`src/rtl/ctrl_pkg.sv`:
```
// Shared types and encodings for the RV32I multi-cycle control unit:
// FSM states, opcodes, instruction classes and datapath select codes.
package ctrl_pkg;

    typedef enum logic [2:0] {
        ST_INIT,
        ST_FETCH,
        ST_DECODE,
        ST_EXEC,
        ST_MEM,
        ST_WB,
        ST_TRAP
    } state_t;

    localparam logic [6:0] OPC_LUI   = 7'b0110111;
    localparam logic [6:0] OPC_AUIPC = 7'b0010111;
    localparam logic [6:0] OPC_JAL   = 7'b1101111;
    localparam logic [6:0] OPC_JALR  = 7'b1100111;
    localparam logic [6:0] OPC_BR    = 7'b1100011;
    localparam logic [6:0] OPC_LD    = 7'b0000011;
    localparam logic [6:0] OPC_ST    = 7'b0100011;
    localparam logic [6:0] OPC_OPI   = 7'b0010011;
    localparam logic [6:0] OPC_OP    = 7'b0110011;

    typedef enum logic [3:0] {
        CL_LUI,
        CL_AUIPC,
        CL_JAL,
        CL_JALR,
        CL_BR,
        CL_LD,
        CL_ST,
        CL_OPI,
        CL_OP
    } iclass_t;

    localparam logic [2:0] IMM_I = 3'd0;
    localparam logic [2:0] IMM_S = 3'd1;
    localparam logic [2:0] IMM_B = 3'd2;
    localparam logic [2:0] IMM_U = 3'd3;
    localparam logic [2:0] IMM_J = 3'd4;

    localparam logic [3:0] ALU_ADD   = 4'd0;
    localparam logic [3:0] ALU_SUB   = 4'd1;
    localparam logic [3:0] ALU_SLL   = 4'd2;
    localparam logic [3:0] ALU_SLT   = 4'd3;
    localparam logic [3:0] ALU_SLTU  = 4'd4;
    localparam logic [3:0] ALU_XOR   = 4'd5;
    localparam logic [3:0] ALU_SRL   = 4'd6;
    localparam logic [3:0] ALU_SRA   = 4'd7;
    localparam logic [3:0] ALU_OR    = 4'd8;
    localparam logic [3:0] ALU_AND   = 4'd9;
    localparam logic [3:0] ALU_PASSB = 4'd10;

    localparam logic [1:0] WB_MEM = 2'd0;
    localparam logic [1:0] WB_ALU = 2'd1;
    localparam logic [1:0] WB_PC4 = 2'd2;

    typedef struct packed {
        logic    legal;
        iclass_t cls;
    } decode_t;

    // Branches with funct3 010/011 have no RV32I meaning and are rejected.
    function automatic decode_t decode_inst(input logic [6:0] opcode, input logic [2:0] funct3);
        decode_t d;
        d.legal = 1'b1;
        d.cls   = CL_OP;
        case (opcode)
            OPC_LUI:   d.cls = CL_LUI;
            OPC_AUIPC: d.cls = CL_AUIPC;
            OPC_JAL:   d.cls = CL_JAL;
            OPC_JALR:  d.cls = CL_JALR;
            OPC_BR: begin
                d.cls   = CL_BR;
                d.legal = (funct3[2:1] != 2'b01);
            end
            OPC_LD:    d.cls = CL_LD;
            OPC_ST:    d.cls = CL_ST;
            OPC_OPI:   d.cls = CL_OPI;
            OPC_OP:    d.cls = CL_OP;
            default:   d.legal = 1'b0;
        endcase
        return d;
    endfunction

endpackage

```
`src/rtl/alu_dec.sv`:
```
// ALU operation decoder: maps instruction class and funct fields to ALUSel.
module alu_dec
    import ctrl_pkg::*;
(
    input  logic [3:0] cls,
    input  logic [2:0] funct3,
    input  logic       funct7_5,
    output logic [3:0] alu_sel
);

    logic is_arith;
    logic alt;

    assign is_arith = (cls == CL_OP) || (cls == CL_OPI);
    // Immediate forms have no SUB; only SRAI carries funct7[5] meaningfully.
    assign alt = funct7_5 && ((cls == CL_OP) || (funct3 == 3'b101));

    always_comb begin
        alu_sel = ALU_ADD;
        if (is_arith) begin
            case (funct3)
                3'b000:  alu_sel = alt ? ALU_SUB : ALU_ADD;
                3'b001:  alu_sel = ALU_SLL;
                3'b010:  alu_sel = ALU_SLT;
                3'b011:  alu_sel = ALU_SLTU;
                3'b100:  alu_sel = ALU_XOR;
                3'b101:  alu_sel = alt ? ALU_SRA : ALU_SRL;
                3'b110:  alu_sel = ALU_OR;
                default: alu_sel = ALU_AND;
            endcase
        end else if (cls == CL_LUI) begin
            alu_sel = ALU_PASSB;
        end
    end

endmodule

```
`src/rtl/multicycle_ctrl.sv`:
```
// Multi-cycle RV32I control FSM: fetch/decode/execute/memory/writeback
// sequencing, memory handshake, illegal-opcode trap and retire counter.
module multicycle_ctrl
    import ctrl_pkg::*;
#(
    parameter int XLEN          = 32,
    parameter int RESET_PC_WAIT = 1
) (
    input  logic            clk,
    input  logic            rst,
    input  logic [31:0]     inst,
    input  logic            mem_ready,
    input  logic            br_eq,
    input  logic            br_lt,
    output logic            IRWrite,
    output logic            PCWrite,
    output logic            PCSel,
    output logic [2:0]      ImmSel,
    output logic            ASel,
    output logic            BSel,
    output logic [3:0]      ALUSel,
    output logic            BrUn,
    output logic            MemReq,
    output logic            MemRW,
    output logic [1:0]      WBSel,
    output logic            RegWEn,
    output logic            illegal,
    output logic [XLEN-1:0] instret
);

    state_t          state_reg, state_next;
    iclass_t         cls_reg, cls_next;
    logic [3:0]      wait_cnt_reg;
    logic [XLEN-1:0] instret_reg;
    logic            retire;

    logic [2:0] funct3;
    decode_t    dec;
    logic [3:0] alu_sel_dec;
    logic [2:0] imm_cls;
    logic       asel_cls;
    logic       bsel_cls;
    logic       taken;
    logic       unused_inst;

    assign funct3      = inst[14:12];
    assign dec         = decode_inst(inst[6:0], funct3);
    assign unused_inst = ^{inst[31], inst[29:15], inst[11:7]};
    assign instret     = instret_reg;

    alu_dec u_alu_dec (
        .cls      (cls_reg),
        .funct3   (funct3),
        .funct7_5 (inst[30]),
        .alu_sel  (alu_sel_dec)
    );

    always_comb begin
        imm_cls = IMM_I;
        case (cls_reg)
            CL_ST:           imm_cls = IMM_S;
            CL_BR:           imm_cls = IMM_B;
            CL_LUI, CL_AUIPC: imm_cls = IMM_U;
            CL_JAL:          imm_cls = IMM_J;
            default:         imm_cls = IMM_I;
        endcase
    end

    assign asel_cls = (cls_reg == CL_AUIPC) || (cls_reg == CL_JAL) || (cls_reg == CL_BR);
    assign bsel_cls = (cls_reg != CL_OP);
    // funct3[2] picks the less-than comparator, funct3[0] inverts the sense.
    assign taken    = funct3[2] ? (br_lt ^ funct3[0]) : (br_eq ^ funct3[0]);

    always_ff @(posedge clk or posedge rst) begin
        if (rst) begin
            state_reg    <= ST_INIT;
            cls_reg      <= CL_OP;
            wait_cnt_reg <= 4'd0;
            instret_reg  <= '0;
        end else begin
            state_reg <= state_next;
            cls_reg   <= cls_next;
            if (state_reg == ST_INIT) begin
                wait_cnt_reg <= wait_cnt_reg + 4'd1;
            end
            if (retire) begin
                instret_reg <= instret_reg + XLEN'(1);
            end
        end
    end

    always_comb begin
        state_next = state_reg;
        cls_next   = cls_reg;
        retire     = 1'b0;
        IRWrite    = 1'b0;
        PCWrite    = 1'b0;
        PCSel      = 1'b0;
        ImmSel     = 3'd0;
        ASel       = 1'b0;
        BSel       = 1'b0;
        ALUSel     = 4'd0;
        BrUn       = 1'b0;
        MemReq     = 1'b0;
        MemRW      = 1'b0;
        WBSel      = 2'd0;
        RegWEn     = 1'b0;
        illegal    = 1'b0;

        // ALU-side selects stay stable from EXEC through WB so the address
        // and result paths do not glitch during the later states.
        if (state_reg == ST_EXEC || state_reg == ST_MEM || state_reg == ST_WB) begin
            ImmSel = imm_cls;
            ASel   = asel_cls;
            BSel   = bsel_cls;
            ALUSel = alu_sel_dec;
        end

        case (state_reg)
            ST_INIT: begin
                if (wait_cnt_reg == 4'(RESET_PC_WAIT - 1)) begin
                    state_next = ST_FETCH;
                end
            end
            ST_FETCH: begin
                MemReq = 1'b1;
                if (mem_ready) begin
                    IRWrite    = 1'b1;
                    state_next = ST_DECODE;
                end
            end
            ST_DECODE: begin
                cls_next   = dec.cls;
                state_next = dec.legal ? ST_EXEC : ST_TRAP;
            end
            ST_EXEC: begin
                if (cls_reg == CL_BR) begin
                    BrUn       = funct3[1];
                    PCWrite    = 1'b1;
                    PCSel      = taken;
                    retire     = 1'b1;
                    state_next = ST_FETCH;
                end else if (cls_reg == CL_LD || cls_reg == CL_ST) begin
                    state_next = ST_MEM;
                end else begin
                    state_next = ST_WB;
                end
            end
            ST_MEM: begin
                MemReq = 1'b1;
                MemRW  = (cls_reg == CL_ST);
                if (mem_ready) begin
                    if (cls_reg == CL_ST) begin
                        PCWrite    = 1'b1;
                        retire     = 1'b1;
                        state_next = ST_FETCH;
                    end else begin
                        state_next = ST_WB;
                    end
                end
            end
            ST_WB: begin
                RegWEn = 1'b1;
                if (cls_reg == CL_LD) begin
                    WBSel = WB_MEM;
                end else if (cls_reg == CL_JAL || cls_reg == CL_JALR) begin
                    WBSel = WB_PC4;
                end else begin
                    WBSel = WB_ALU;
                end
                PCWrite    = 1'b1;
                PCSel      = (cls_reg == CL_JAL) || (cls_reg == CL_JALR);
                retire     = 1'b1;
                state_next = ST_FETCH;
            end
            ST_TRAP: begin
                illegal = 1'b1;
            end
            default: begin
                state_next = ST_INIT;
            end
        endcase
    end

endmodule

```
`config.mk`:
```
export PLATFORM = asap7
export DESIGN_NAME = multicycle_ctrl
export DESIGN_NICKNAME = d
export VERILOG_FILES = /design/src/rtl/ctrl_pkg.sv /design/src/rtl/alu_dec.sv /design/src/rtl/multicycle_ctrl.sv
export SDC_FILE = /design/constraint.sdc
export NUM_CORES = 1
export LEC_CHECK = 0
export ABC_AREA = 1
export BUFFER_PORTS_ARGS = -buffer_cell BUFx2_ASAP7_75t_R
export CAP_MARGIN = 20
export CORE_ASPECT_RATIO = 2
export CORE_UTILIZATION = 35
export CORNER = BC
export DETAILED_ROUTE_END_ITERATION = 8
export PLACE_DENSITY = 0.67
export SYNTH_ARGS = -nofsm -noshare
export SYNTH_HDL_FRONTEND = slang
export SYNTH_HIERARCHICAL = 1
export SYNTH_MINIMUM_KEEP_SIZE = 0
export SYNTH_SLANG_ARGS = --single-unit
```
`constraint.sdc`:
```
# times in ps, capacitances in fF
create_clock -name clk -period 460 [get_ports clk]
set_input_delay 92 -clock clk [delete_from_list [all_inputs] [get_ports clk]]
set_output_delay 92 -clock clk [all_outputs]
set_load 0.5 [all_outputs]
```
==> metrics, run 1 <==
Critical Path Fanout Max 27; CTS clk-pin slew, worst paths roughly 19 ps; Synth cell types 36; Worst R2R Start cls_reg[0]$_DFFE_PP0P_; Initial Util 35.8%; CP endpoint kind output port; Peak Freq approximately 2.8 GHz; wire per inst between 1.5 and 2 um; share of the yosys chip area belonging to registers roughly 29%; Antenna diodes 0; Yosys reg bits 43; VDD IR max 2.04 mV; total congestion overflow 0; GP Congestion about 0.58; max reg flops 32; Worst setup endpoint PCWrite; ratio of cells with drive above 1 in the final layout 27.0%; DR iter-0 viols 47; dpl cells 693; Post-Syn Area roughly 56 sq um; count of boundary I/O pins 88; leading area contributor after synthesis DFFASRHQNx1; Critical Path Source Type flop; die span in x 10.9 um; vias in the first global route around 3.9k; fin crit period between 300 and 400 ps; unrepaired setup endpoints after global routing no; HP Class flop to flop; Gate Count Post-Synth 462; Max-slew headroom a little over two fifths; worst slew pin tran 180 ps; pre-CTS setup slack 157 ps; placed inst area between 60 and 70 sq um; FP Rows 65; post-CTS resize count 0; syn_area_per_cell 0.121 sq um; CTS tree built; Worst-Skew Late Latency 44 ps; Layout Nets just over 600; pwr/cell area around 9700 nW/um^2; CTS sink cnt 43; DR DRC count 0; I/O Buffers 66; CTS H-Tree Depth 2; Via Count 3894; core box area 156 sq um; clock buffer depth 2; final instance area 66.2 sq um; Routed WL 1.16 mm; sw frac around 46%; clk_skew 2.42 ps; Net Sw Power 0.294 mW; root buffer cell BUFx4; Area contributors post-synth DFFASRHQNx1 29%, NAND2x1 14%, NOR2x1 13%; first-pass GRT wire length 1.84 mm; worst reg2reg path endpoint instret[31]$_DFFE_PP0P_; Worst EP arrival between 200 and 300 ps; CTS Hold Bufs 0; R2R setup slack roughly 180 ps; total setup buffers inserted after CTS 0; Synth top area share 29.1%; Fin. Hold Viols 0; internal power 0.351 mW; Pre-antenna DRT Iters 3; Flop pwr share 32.1%; final setup fails 0; fin crit share 77.4%; Clk pwr share approximately 14%; hpwl dp 985 um; Fill cells approximately 900; die footprint 218 sq um; status completed; Reg2Reg Depth 8; maxcap violations 0; Leak Pwr 36.1 nW; largest net degree at the start of global routing 29; Num CTS Buffers 5; Comb pwr share 53.5%; yosys warns 33; Total GRT Usage a little under 7%; Die Y-Extent 19.9 um; Hold WS 49.1 ps; Layout area overhead 18.2%; Finished Layout Cells approximately 700; PnR worst setup slack 104 ps; crit path launch cls_reg[2]$_DFFE_PP0P_; Required @ worst endpoint 368 ps; vias per cell 5.55; critical path type flop to output port; Detail Route Antenna Nets 0; Slew Limit Fails 0; final setup TNS 0 ps
[power groups by stage]
stage                     Combinational, mW  Clock, mW  Sequential [mW]
after floorplan                       0.324          0            0.195
after global placement                0.342          0            0.209
after detailed placement              0.345          0            0.210
after CTS                             0.347     0.0954            0.207
after global routing                  0.360      0.100            0.210
final                                 0.345     0.0931            0.207
[worst min path at each step]
| stage | from | endpoint | slack (ps) | depth (start not counted) |
|---|---|---|---|---|
| 2_1_floorplan | instret[12]$_DFFE_PP0P_ | instret[12]$_DFFE_PP0P_ | 47 | 1 |
| 3_3_place_gp | instret[14]$_DFFE_PP0P_ | instret[14]$_DFFE_PP0P_ | 49 | 1 |
| 3_5_place_dp | instret[14]$_DFFE_PP0P_ | instret[14]$_DFFE_PP0P_ | 49 | 1 |
| 4_1_cts | instret[14]$_DFFE_PP0P_ | instret[14]$_DFFE_PP0P_ | 49 | 1 |
| 5_1_grt | instret[14]$_DFFE_PP0P_ | instret[14]$_DFFE_PP0P_ | 50 | 1 |
| 6_report | instret[14]$_DFFE_PP0P_ | instret[14]$_DFFE_PP0P_ | 49 | 1 |
[cell usage after synthesis (all sizes together)]
cell type and instances:
AND2 22, AND3 14, AND4 4, AO21 18, AOI21 19, AOI22 3
BUF 9, DFFASRHQN 43, INV 71, NAND2 95, NAND3 4, NOR2 89
NOR3 10, OA21 9, OAI21 14, OAI22 2, OR2 1, OR3 3
OR4 2, TIEHI 1, XNOR2 1, XOR2 28
[kinds of logic (layout without fill, tap and decap cells)]
kind of cell / after synthesis / in the layout / share of synthesized area (%)
other: 1 / 43 / 0.0781
and+or+nand+nor: 244 / 244 / 41.4
xor gates and xnor gates: 29 / 29 / 8.41
AOI/OAI and AO/OA: 65 / 65 / 12.7
DFF: 43 / 43 / 29.1
buffers and inverters: 80 / 147 / 8.33
[worst max-delay path, stage by stage (launching register included)]
cell,delay [ps]
DFFASRHQNx1,63
INVx4,17
NAND2x2,13
NOR2x2,17
AOI21x1,20
NAND2x2,47
BUFx2,27
[placed cells by master (no fill, tap or decap), drive strengths merged]
cell type,instances
NAND2,95
NOR2,89
BUF,75
INV,72
DFFASRHQN,43
TIEHI,43
XOR2,28
AND2,22
AOI21,19
AO21,18
OAI21,14
AND3,14
NOR3,10
OA21,9
AND4,4
NAND3,4
AOI22,3
OR3,3
OAI22,2
OR4,2
OR2,1
XNOR2,1
[per-layer routing]
layer	up-vias	wire (um)	share of wire (%)	track usage, %
M6	0	0	0	0
M4	33	61	5.2	1.72
M3	137	704	61	17.4
M2	2141	350	30	10.3
M5	0	46	4.0	2.55
M7	-	0	0	0
M1	1583	-	-	-
[final cells by class]
| cell class | instances | area [sq um] | area share [%] |
|---|---|---|---|
| clock buffers | 7 | 0.816 | 1.23 |
| clock inverters | 1 | 0.0875 | 0.132 |
| inverters | 71 | 3.32 | 5.02 |
| multi-input cells | 338 | 35.0 | 52.9 |
| flip-flops and latches | 43 | 16.3 | 24.6 |
| well taps | 130 | 3.79 | 5.73 |
| tie cells | 43 | 1.88 | 2.84 |
| repair buffers | 68 | 4.99 | 7.53 |
[metrics by stage]
step | util, % | total power [mW]
final | 42.3 | 0.645
after global routing | 42.3 | 0.670
after CTS | 42.3 | 0.649
after detailed placement | 41.7 | 0.555
after global placement | 41.7 | 0.551
after floorplan | - | 0.519
(Power assumes the default switching activity.)
==> run 2, diff against run 1 <==
--- a/config.mk
+++ b/config.mk
@@ -12,7 +12,7 @@
 export CORE_UTILIZATION = 35
 export CORNER = BC
 export DETAILED_ROUTE_END_ITERATION = 8
-export PLACE_DENSITY = 0.67
+export PLACE_DENSITY = 0.69
 export SYNTH_ARGS = -nofsm -noshare
 export SYNTH_HDL_FRONTEND = slang
 export SYNTH_HIERARCHICAL = 1
==> constraint.sdc (replaced) <==
# times in ps, capacitances in fF
create_clock -name clk -period 295 [get_ports clk]
set_input_delay 59 -clock clk [delete_from_list [all_inputs] [get_ports clk]]
set_output_delay 59 -clock clk [all_outputs]
set_load 0.5 [all_outputs]
==> run 2 against run 1 <==
  * Hold slack got worse by 8.1 ps
  * Global-route usage increased by 0.30 points
  * Final cell count increased by 0.71%
  * Total power increased by 63%
  * Via count increased by 2.6%
  * Critical endpoint is now ALUSel[0]
==> metrics, run 2 (synthesis results as in run 1) <==
status completed; Peak Freq ~3.5 GHz; PnR worst setup slack 9.55 ps; root buffer cell BUFx4; Pre-antenna DRT Iters 3; Critical Path Fanout Max 6; die span in x 10.9 um; CTS Hold Bufs 0; Num CTS Buffers 5; Hold WS 41.0 ps; VDD IR max about 3 mV; Fin. Hold Viols 0; Layout Nets 613; Required @ worst endpoint 236 ps; Clk pwr share 14.6%; vias per cell about 5.7; final setup TNS 0 ps; hpwl dp 1.02 mm; Layout area overhead 19.6%; Leak Pwr 36.9 nW; dpl cells ~700; die footprint 218 sq um; final instance area 67.0 sq um; Finished Layout Cells 706; most common cell after layout, fill and taps aside NAND2x1; total power approximately 1.1 mW; CTS tree built; Slew Limit Fails 0; ratio of cells with drive above 1 in the final layout 27.6%; vias in the first global route 4047; clk_skew 2.61 ps; M2 WL 355 um; worst slew pin tran around 110 ps; fin crit share 96.8%; critical path type flop to output port; GP Congestion 0.585; sw frac between 40% and 50%; post-CTS resize count 0; Comb pwr share 56.7%; I/O Buffers 66; CTS sink cnt 43; Initial Util a little over a third; Worst EP arrival 226 ps; total setup buffers inserted after CTS 0; max reg flops 32; Via Count 3994; Total GRT Usage between 7 and 8%; Worst-Skew Late Latency between 40 and 50 ps; count of boundary I/O pins between 80 and 90; clock buffer depth 2; CTS clk-pin slew, worst paths 19 ps; CP endpoint kind output port; Max-slew headroom between 60% and 70%; Net Sw Power 0.467 mW; Flop pwr share around 29%; Die Y-Extent about 20 um; largest net degree at the start of global routing 44; internal power 0.584 mW; routed wl M4 roughly 67 um; pre-CTS setup slack just over 50 ps; Critical Path Source Type flop; placed inst area 65.5 sq um; HP Class input port to flop; first-pass GRT wire length 1.94 mm; Detail Route Antenna Nets 0; DR iter-0 viols 45; final setup fails 0; Antenna diodes 0; final core occ 42.8%; DR DRC count 0; M3 WL post-DR roughly 740 um; fin crit period 285 ps; CTS H-Tree Depth 2; core box area 156 sq um; Routed WL roughly 1.2 mm; FP Rows 65; pwr/cell area ~16000 nW/um^2; commonest cells after routing, fill and taps aside 91 x NAND2x1, 85 x NOR2x1, 66 x BUFx2; unrepaired setup endpoints after global routing no; maxcap violations 0; total congestion overflow 0; wire per inst ~1.7 um
-- run 2: cell count changes in the layout (fill, tap and decap cells not counted) --
cell,previous run,this run
BUFx6f,0,4
BUFx2,67,66
INVx4,2,1
BUFx3,2,4
BUFx8,0,1
-- run 2: final cells by class --
cell class	instances	area, sq um
flip-flops and latches	43	16.3
multi-input cells	338	35.0
well taps	130	3.79
inverters	71	3.32
clock buffers	7	0.919
tie cells	43	1.88
fillers	872	89.4
repair buffers	74	5.74
-- run 2: path summary, 6_finish.rpt --
check                           depth (start not counted)  slack, ps                     from                      end
max in group asynchronous                               3        210                      rst   cls_reg[3]$_DFFE_PP1P_
worst min register to register                          1         50  instret[14]$_DFFE_PP0P_  instret[14]$_DFFE_PP0P_
worst max register to register                          7         53   cls_reg[3]$_DFFE_PP1P_   instret[1]$_DFFE_PP0P_
min in group asynchronous                               3         42                      rst  instret[16]$_DFFE_PP0P_
worst max-delay path                                    9         10   cls_reg[3]$_DFFE_PP1P_                ALUSel[0]
worst min-delay path                                    3         41                  inst[5]   cls_reg[0]$_DFFE_PP0P_
-- run 2: per-layer routing --
metal / vias up / part of all wire [%] / global-route usage (%)
M7: - / 0 / 0
M6: 0 / 0 / 0
M5: 0 / 4.0 / 2.61
M4: 31 / 5.5 / 1.89
M3: 155 / 61 / 18.2
M2: 2215 / 29 / 10.7
M1: 1593 / - / -
-- run 2: worst max-delay path, stage by stage, from the launching register on --
cell         delay [ps]
DFFASRHQNx1          63
INVx1                26
INVx2                12
NOR2x1               13
NAND2x1              12
AOI21x1               8
OAI21x1              11
AOI21x1               8
AND2x2               15
BUFx2                13
-- run 2: power by group through the flow --
stage                     combinational (mW)  sequential (mW)  clock [mW]
after CTS                              0.551            0.323       0.156
after global placement                 0.543            0.327           0
after floorplan                        0.506            0.304           0
final                                  0.595            0.302       0.153
after detailed placement               0.548            0.329           0
after global routing                   0.621            0.305       0.161
